<file path="src/rtl/axis_pkg.sv">
// Shared types and elaboration helpers for the AXI-Stream packet master.
package axis_pkg;

    typedef enum logic {
        ST_IDLE = 1'b0,
        ST_RUN  = 1'b1
    } state_e;

    localparam int unsigned MIN_DEPTH = 2;

    // FIFO depths must be powers of two so the pointer wrap bit gives full/empty.
    function automatic bit depth_ok(input int unsigned depth);
        return (depth >= MIN_DEPTH) && ((depth & (depth - 1)) == 0);
    endfunction

    // Packed width of a {len, id} descriptor.
    function automatic int unsigned desc_bits(input int unsigned len_w, input int unsigned id_w);
        return len_w + id_w;
    endfunction

endpackage

</file>
<file path="src/rtl/axis_fifo_sync.sv">
// Synchronous first-word-fall-through FIFO with full/empty flags.
module axis_fifo_sync #(
    parameter int unsigned WIDTH = 32,
    parameter int unsigned DEPTH = 8
) (
    input  logic             clk,
    input  logic             rst_n,
    input  logic             push_i,
    input  logic [WIDTH-1:0] wdata_i,
    input  logic             pop_i,
    output logic [WIDTH-1:0] rdata_o,
    output logic             full_o,
    output logic             empty_o
);

    localparam int unsigned AW = $clog2(DEPTH);

    logic [WIDTH-1:0] mem_q [DEPTH];
    logic [AW:0]      wptr_q;
    logic [AW:0]      rptr_q;
    logic             do_push;
    logic             do_pop;

    assign do_push = push_i && !full_o;
    assign do_pop  = pop_i && !empty_o;

    // NOTE: sequential state uses non-blocking assignments so every register samples pre-edge values.
    always_ff @(posedge clk or negedge rst_n) begin
        if (!rst_n) begin
            wptr_q <= '0;
            rptr_q <= '0;
        end else begin
            if (do_push) wptr_q <= wptr_q + 1'b1;
            if (do_pop)  rptr_q <= rptr_q + 1'b1;
        end
    end

    // NOTE: storage is not reset; the head is masked to zero while empty instead.
    always_ff @(posedge clk) begin
        if (do_push) mem_q[wptr_q[AW-1:0]] <= wdata_i;
    end

    assign empty_o = (wptr_q == rptr_q);
    assign full_o  = (wptr_q[AW] != rptr_q[AW]) && (wptr_q[AW-1:0] == rptr_q[AW-1:0]);
    assign rdata_o = empty_o ? '0 : mem_q[rptr_q[AW-1:0]];

endmodule

</file>
<file path="src/rtl/axis_m_pkt.sv">
// AXI-Stream master framing buffered data into back-to-back packets from a descriptor queue.
// Defining AXIS_M_PKT_CNT_EN adds the pkt_cnt completed-packet counter output.
module axis_m_pkt
    import axis_pkg::*;
#(
    parameter int unsigned WIDTH      = 32,
    parameter int unsigned LEN_WIDTH  = 10,
    parameter int unsigned DATA_DEPTH = 8,
    parameter int unsigned CFG_DEPTH  = 4,
    parameter int unsigned ID_WIDTH   = 4
) (
    input  logic                 clk,
    input  logic                 rst_n,
    input  logic                 valid_in,
    input  logic [WIDTH-1:0]     data_in,
    output logic                 ready,
    input  logic                 cfg_valid,
    input  logic [LEN_WIDTH-1:0] cfg_len,
    input  logic [ID_WIDTH-1:0]  cfg_id,
    output logic                 cfg_ready,
    output logic [WIDTH-1:0]     m_axis_tdata,
    output logic                 m_axis_tvalid,
    input  logic                 m_axis_tready,
    output logic                 m_axis_tlast,
    output logic [ID_WIDTH-1:0]  m_axis_tid,
    output logic                 busy,
    output logic                 pkt_done
`ifdef AXIS_M_PKT_CNT_EN
    ,
    output logic [31:0]          pkt_cnt
`endif
);

    typedef struct packed {
        logic [LEN_WIDTH-1:0] len;
        logic [ID_WIDTH-1:0]  id;
    } desc_t;

    localparam int unsigned          DESC_W  = desc_bits(LEN_WIDTH, ID_WIDTH);
    localparam logic [LEN_WIDTH-1:0] CNT_ONE = LEN_WIDTH'(1);

    if (!depth_ok(DATA_DEPTH) || !depth_ok(CFG_DEPTH)) begin : g_bad_depth
        $error("axis_m_pkt: DATA_DEPTH and CFG_DEPTH must be powers of two >= 2");
    end

    state_e               state_q, state_d;
    logic [LEN_WIDTH-1:0] count_q, count_d;
    logic [LEN_WIDTH-1:0] len_q, len_d;
    logic [ID_WIDTH-1:0]  id_q, id_d;
    logic                 done_q;

    logic  data_full, data_empty;
    logic  cfg_full, cfg_empty;
    logic  cfg_pop;
    logic  beat;
    desc_t cfg_wdesc;
    desc_t cfg_head;

    assign cfg_wdesc = '{len: cfg_len, id: cfg_id};

    axis_fifo_sync #(
        .WIDTH (WIDTH),
        .DEPTH (DATA_DEPTH)
    ) u_data_fifo (
        .clk     (clk),
        .rst_n   (rst_n),
        .push_i  (valid_in),
        .wdata_i (data_in),
        .pop_i   (beat),
        .rdata_o (m_axis_tdata),
        .full_o  (data_full),
        .empty_o (data_empty)
    );

    axis_fifo_sync #(
        .WIDTH (DESC_W),
        .DEPTH (CFG_DEPTH)
    ) u_cfg_fifo (
        .clk     (clk),
        .rst_n   (rst_n),
        .push_i  (cfg_valid),
        .wdata_i (cfg_wdesc),
        .pop_i   (cfg_pop),
        .rdata_o (cfg_head),
        .full_o  (cfg_full),
        .empty_o (cfg_empty)
    );

    assign ready         = !data_full;
    assign cfg_ready     = !cfg_full;
    assign busy          = (state_q == ST_RUN);
    assign m_axis_tvalid = busy && !data_empty;
    assign m_axis_tlast  = busy && (count_q == len_q);
    assign m_axis_tid    = id_q;
    assign beat          = m_axis_tvalid && m_axis_tready;
    assign pkt_done      = done_q;

    // NOTE: every always_comb output gets a default first so no path can infer a latch.
    always_comb begin
        state_d = state_q;
        count_d = count_q;
        len_d   = len_q;
        id_d    = id_q;
        cfg_pop = 1'b0;
        unique case (state_q)
            ST_IDLE: begin
                if (!cfg_empty) begin
                    cfg_pop = 1'b1;
                    len_d   = cfg_head.len;
                    id_d    = cfg_head.id;
                    count_d = CNT_ONE;
                    state_d = ST_RUN;
                end
            end
            ST_RUN: begin
                if (beat && m_axis_tlast) begin
                    count_d = CNT_ONE;
                    // Chain straight into the next queued packet with no idle cycle.
                    if (!cfg_empty) begin
                        cfg_pop = 1'b1;
                        len_d   = cfg_head.len;
                        id_d    = cfg_head.id;
                    end else begin
                        state_d = ST_IDLE;
                    end
                end else if (beat) begin
                    count_d = count_q + 1'b1;
                end
            end
            default: state_d = ST_IDLE;
        endcase
    end

    always_ff @(posedge clk or negedge rst_n) begin
        if (!rst_n) begin
            state_q <= ST_IDLE;
            count_q <= CNT_ONE;
            len_q   <= '0;
            id_q    <= '0;
            done_q  <= 1'b0;
        end else begin
            state_q <= state_d;
            count_q <= count_d;
            len_q   <= len_d;
            id_q    <= id_d;
            done_q  <= beat && m_axis_tlast;
        end
    end

`ifdef AXIS_M_PKT_CNT_EN
    logic [31:0] pkt_cnt_q;

    always_ff @(posedge clk or negedge rst_n) begin
        if (!rst_n)      pkt_cnt_q <= '0;
        else if (done_q) pkt_cnt_q <= pkt_cnt_q + 32'd1;
    end

    assign pkt_cnt = pkt_cnt_q;
`endif

endmodule

</file>
<file path="config.mk">
export PLATFORM = asap7
export DESIGN_NAME = axis_m_pkt
export DESIGN_NICKNAME = d
export VERILOG_FILES = /design/src/rtl/axis_pkg.sv /design/src/rtl/axis_fifo_sync.sv /design/src/rtl/axis_m_pkt.sv
export SDC_FILE = /design/constraint.sdc
export NUM_CORES = 1
export LEC_CHECK = 0
export ABC_AREA = 1
export BUFFER_PORTS_ARGS = -buffer_cell BUFx2_ASAP7_75t_R
export CORE_MARGIN = 1.2
export CORE_UTILIZATION = 53
export CORNER = TC
export CTS_BUF_LIST = BUFx8_ASAP7_75t_R
export DETAILED_ROUTE_END_ITERATION = 12
export HOLD_SLACK_MARGIN = 3.0
export PLACE_DENSITY = 0.72
export SYNTH_ARGS = -nofsm -noshare
export SYNTH_HDL_FRONTEND = slang
export SYNTH_SLANG_ARGS = --single-unit
</file>
<file path="constraint.sdc">
# times in ps, capacitances in fF
create_clock -name clk -period 610 [get_ports clk]
set_input_delay 91.5 -clock clk [delete_from_list [all_inputs] [get_ports clk]]
set_output_delay 91.5 -clock clk [all_outputs]
set_load 2 [all_outputs]
</file>
### Word level (Yosys, flattened, before mapping)

Memories as Yosys holds them, arrays and structs flattened.
Index checks and enable logic that the tools add are counted.

| storage, ports and cells | value |
|---|---|
| output and inout bits | 42 |
| memory bits (writable) | 312 |
| memories | 2 |
| input port bits | 51 |
| flip-flop bits (word level) | 40 |

Memory list:

| memory | words | width | read ports | clocked after Yosys merged registers in | write ports | line | source |
|---|---|---|---|---|---|---|---|
| u_data_fifo.mem_q | 8 | 32 | 1 | 0 | 1 | axis_fifo_sync.sv:18 | `logic [WIDTH-1:0] mem_q [DEPTH];` |
| u_cfg_fifo.mem_q | 4 | 14 | 1 | 0 | 1 | axis_fifo_sync.sv:18 |  |

| cells by class | value |
|---|---|
| $add $sub $neg | 5 |
| bitwise gates (word level) | 1 |
| eq/ne operators | 10 |
| mux-type cells | 20 |
| reductions and logical operators | 15 |

Operators by type and width:

| kind | number |
|---|---|
| 2-to-1 mux 10 bit | 5 |
| one-hot mux 10 bit (2 select lines) | 2 |
| 2-to-1 mux 32 bit | 1 |
| adder 10 x 1 -> 10 bit, second input constant | 1 |
| == test 10 bit | 1 |
| logical AND 1 bit | 10 |
| adder 4 x 1 -> 4 bit, second input constant | 2 |
| 2-to-1 mux 4 bit | 2 |
| one-hot mux 4 bit (2 select lines) | 1 |
| 2-to-1 mux 1 bit | 7 |
| adder 3 x 1 -> 3 bit, second input constant | 2 |
| == test 3 bit | 2 |
| == test 4 bit | 1 |
| zero test 1 bit | 4 |
| one-hot mux 1 bit (2 select lines) | 2 |
| inequality test 3 x 1 -> 1 bit, second input constant | 1 |
| == test 2 bit | 1 |
| inequality test 1 bit | 2 |
| inequality test 2 x 1 -> 1 bit, second input constant | 1 |
| inequality test 2 bit, second input constant | 1 |
| AND reduction 2 bit | 1 |
| inverter 1 bit | 1 |

### Logic depth before layout (Yosys ltp)

| depth | value |
|---|---|
| depth in word-level cells | 8 |
| depth in mapped cells | 11 |
| depth with buffers taken out | 10 |

### Modules after synthesis

A second synthesis with hierarchy kept.

| second synthesis, totals | value |
|---|---|
| cell total of the unflattened synthesis | 2590 |
| area, all modules | 332.030 um^2 |

Modules (own cells, without submodules):

| module | area each (um^2) | times used | cells an instance |
|---|---|---|---|
| axis_fifo_sync at u_data_fifo | 243.151 | 1 | 1970 |
| axis_fifo_sync at u_cfg_fifo | 58.787 | 1 | 432 |
| axis_m_pkt | 30.093 | 1 | 188 |

### Worst setup path after synthesis

No wires, ideal clock.

| timing path | value |
|---|---|
| kind | register to output |
| from | register u_data_fifo.rptr_q[0] |
| to | output m_axis_tdata[26] |
| arrival | 243.1 ps |
| required time | 518.5 ps |
| buffers on the path | 3 |
| stages on the path, launching flop included | 8 |
| slack | 275.4 ps |
| path through | DFFASRHQNx1 BUFx6f INVx1 BUFx2 BUFx2 AOI21x1 OA21x2 OA21x2 |

| between the ends | value |
|---|---|
| cells in the longest elaborated chain, start to end | 2 |

Ends and longest elaborated chain:

| element | line | source |
|---|---|---|
| from (decl) | axis_fifo_sync.sv:20 | `logic [AW:0] rptr_q;` |
| from (signal assigned) | axis_fifo_sync.sv:34 | `if (do_pop) rptr_q <= rptr_q + 1'b1;` |
| memory read (8 x 32 bit) or == test 4 bit (tied branches) | - |  |
| 2-to-1 mux 32 bit * | axis_fifo_sync.sv:45 | `assign rdata_o = empty_o ? '0 : mem_q[rptr_q[AW-1:0]];` |
| to (decl) | axis_m_pkt.sv:21 | `output logic [WIDTH-1:0] m_axis_tdata,` |

Every way passes the cells marked *; elsewhere a longest branch is shown, timed or not.

### Final worst setup path

| timing path | value |
|---|---|
| from | register u_data_fifo.rptr_q[0] |
| to | output m_axis_tdata[0] |

Same word-level chain as after synthesis.

==> summary.md <==
| Metric | Value |
|---|---|
| Post-synthesis register bit count | `352` |
| Routed len/inst | `2.553 um` |
| Status | `complete, no violations` |
| # Post-CTS Setup Buffers | `0` |
| Top cell by count, worst path | `OA21x2` |
| Peak supply drop | `5.067 mV` |
| Sequential Area | `106.1 um^2` |
| Yosys warning count | `1` |
| Pwr/cell area | `15,520 nW/um^2` |
| Syn Inst Count | `2,118` |
| Die Y-Extent | `24.83 um` |
| Unrepaired setup endpoints after global routing | `no` |
| DR WL M4 | `678 um` |
| Fill cells | `2,659` |
| Setup tns final | `0 ps` |
| WL M3 | `2923 um` |
| Fin. Hold Viols | `0` |
| Post-route antenna net violation count | `0` |
| Mean area per synthesized cell | `0.1259 um^2` |
| Worst EP required | `519 ps` |
| CTS tree | `done` |
| Final min period | `576.0 ps` |
| Top-Level Pins | `93` |
| Multi-input logic area | `134.4 um^2` |
| Worst path slowest cell | `BUFx3` |
| First-pass GRT wire length | `9177 um` |
| Post-Syn Area | `266.7 um^2` |
| Crit-path cells | `BUFx3 > INVx3 > BUFx6f > AOI21x1 > OA21x2 > OA21x2 > BUFx2` |
| Final Core Density | `55.95%` |
| Final period util | `94.43%` |
| Largest stage delay, worst path | `76 ps` |
| TritonCTS sink count | `352` |
| Max FO, Critical Path | `66` |
| CTS root buf | `BUFx8` |
| Maximum root-to-sink buffer count | `3` |
| Post-CTS Hold Fix Bufs | `0` |
| Total iterations of the first detailed-routing run | `4` |
| Share of post-route cells with drive strength above 1 | `14.69%` |
| Initial core utilization | `53.88%` |
| Post-cts sizing count | `0` |
| Hold Crit Class | `primary input to register` |
| Leakage dissipation | `0.2052 uW` |
| Startpoint Class | `register` |
| Gpl congestion | `0.5528` |
| Area grow syn2layout | `3.844%` |
| DRC marker count from the first detailed-route iteration | `331` |
| # diodes | `0` |
| CP arrival | `485 ps` |
| Die width | `24.83 um` |
| Vias | `18.64k` |
| Ys flop type | `DFFHQNx1` |
| DRC violations left | `0` |
| M2 wire length | `2271 um` |
| Max Clock Freq | `1736 MHz` |
| Die ar. | `616.5 um^2` |
| Placeable Area | `495.0 um^2` |
| Worst-margin pin slew | `271.7 ps` |
| Latest clock arrival within the worst-skew pair | `86 ps` |
| Nets | `2,207` |
| Port Buffers | `92` |
| GRT Total Usage | `11.52%` |
| Max Cap Viol | `0` |
| Num CTS Buffers | `44` |
| Clk_skew | `6.236 ps` |
| Final max-slew violation count | `0` |
| Routed wire length | `5997 um` |
| Hpwl dp | `3578 um` |
| Total congestion overflow | `0` |
| Synth unique cells | `37` |
| Max transition margin | `15.09%` |
| Setup-failing EPs final | `0` |
| Kind of end point of the critical path | `output port` |
| Worst Setup Path Type | `register to output port` |
| # rows | `82` |
| H-tree depth | `2` |
| Clock transition at path regs | `16 ps` |
| Register area share after synthesis | `39.80%` |
| Largest net degree at the start of global routing | `99` |
| Vias in the first global route | `17.12k` |
| Vias/cell | `7.936` |
| Asr flop ratio synth | `11.36%` |
[cells in the final DEF (no fill, tap or decap), drive strengths merged, types with 11 or more instances in the layout]
cell type    n
XNOR2       11
AOI21       71
INV        242
NAND2      290
AO221       64
OA21        64
AO21       434
NAND3       20
OAI21       27
TIEHI       40
DFFHQN     312
NOR2       124
XOR2        22
OR3        225
DFFASRHQN   40
BUF        177
[area by class of cell]
cell class | instances | area share, %
tie cells | 40 | 0.6318
well taps | 164 | 1.727
clock inverters | 27 | 0.5370
clock buffers | 48 | 3.033
repair buffers | 129 | 3.738
flip-flops and latches | 352 | 38.33
multi-input cells | 1373 | 48.52
inverters | 216 | 3.480
[cell families (layout without fill, tap and decap cells)]
kind of cell | after synthesis | in the layout | synth area share [%]
AO/OA/AOI/OAI | 661 | 661 | 24.56
XOR/XNOR | 33 | 33 | 2.007
buffers and inverters | 392 | 420 | 9.798
flip-flops | 352 | 352 | 39.80
other | 1 | 40 | 0.01640
AND/OR/NAND/NOR | 679 | 679 | 23.82
[layer usage]
layer	track usage, %	vias up	part of all wire (%)
M5	1.928	0	2.1
M4	2.711	154	11
M3	23.89	1173	49
M2	27.39	10256	38
M7	0	-	0
M1	-	7058	-
M6	0	0	0
[worst max-delay path: cells and delay by family, from the launching register on]
kind	cells	cell delay, ps
buf+inv	4	196
compound gates	3	77
flops	1	73
[cell usage after synthesis, drive strengths merged (10+ instances only)]
library cell  instances  share of area, %
AND3                 10              0.33
AO21                434                14
AO221                64               3.5
AOI21                71               3.1
BUF                 176               6.2
DFFASRHQN            40               5.7
DFFHQN              312                34
INV                 216               3.6
NAND2               290               9.8
NAND3                20               1.7
NOR2                124               4.2
OA21                 64               2.4
OAI21                27               1.2
OR3                 225               7.4
XNOR2                11              0.68
XOR2                 22               1.3
[per-stage QoR]
| stage | worst slack [ps] | hold WS [ps] | area [um^2] | cells | power (uW) |
|---|---|---|---|---|---|
| after global placement | 144.9 | 62.05 | 266.8 | 2273 | 3758 |
| final | 34.00 | 28.06 | 276.9 | 2349 | 4297 |
| after global routing | 23.88 | 22.99 | 276.9 | 2349 | 4441 |
| after floorplan | 275.4 | 60.92 | 268.4 | 2157 | 3525 |
| after detailed placement | 142.5 | 62.40 | 266.8 | 2273 | 3780 |
| after CTS | 46.27 | 23.50 | 276.7 | 2348 | 4292 |
[power by group]
group / switching (uW) / internal, uW
combinational: 1230 / 993
sequential: 229 / 1320
clock: 249 / 274
[state kept, by name (all words and copies together), names as in the netlist]
register and cells:
u_cfg_fifo.rptr_q 3, m_axis_tid 4, len_q 10, u_cfg_fifo.wptr_q 3
u_data_fifo.rptr_q 4, busy 1, u_data_fifo.mem_q 256, u_data_fifo.wptr_q 4
pkt_done 1, count_q 10, u_cfg_fifo.mem_q 56
[worst paths after layout]
| path | startpoint | endpoint | slack, ps | cells past startpoint |
|---|---|---|---|---|
| max | u_data_fifo.rptr_q[0] | m_axis_tdata[0] | 34 | 7 |
| min | data_in[29] | u_data_fifo.mem_q[7][29] | 28 | 2 |
| max reg2reg | u_data_fifo.rptr_q[1] | u_data_fifo.mem_q[6][26] | 138 | 9 |
| min reg2reg | u_data_fifo.mem_q[6][2] | u_data_fifo.mem_q[6][2] | 62 | 2 |
| max in group asynchronous | rst_n | count_q[0] | 480 | 1 |
| min in group asynchronous | rst_n | count_q[6] | 41 | 1 |
Note: power is estimated with default switching activity, not from simulation.
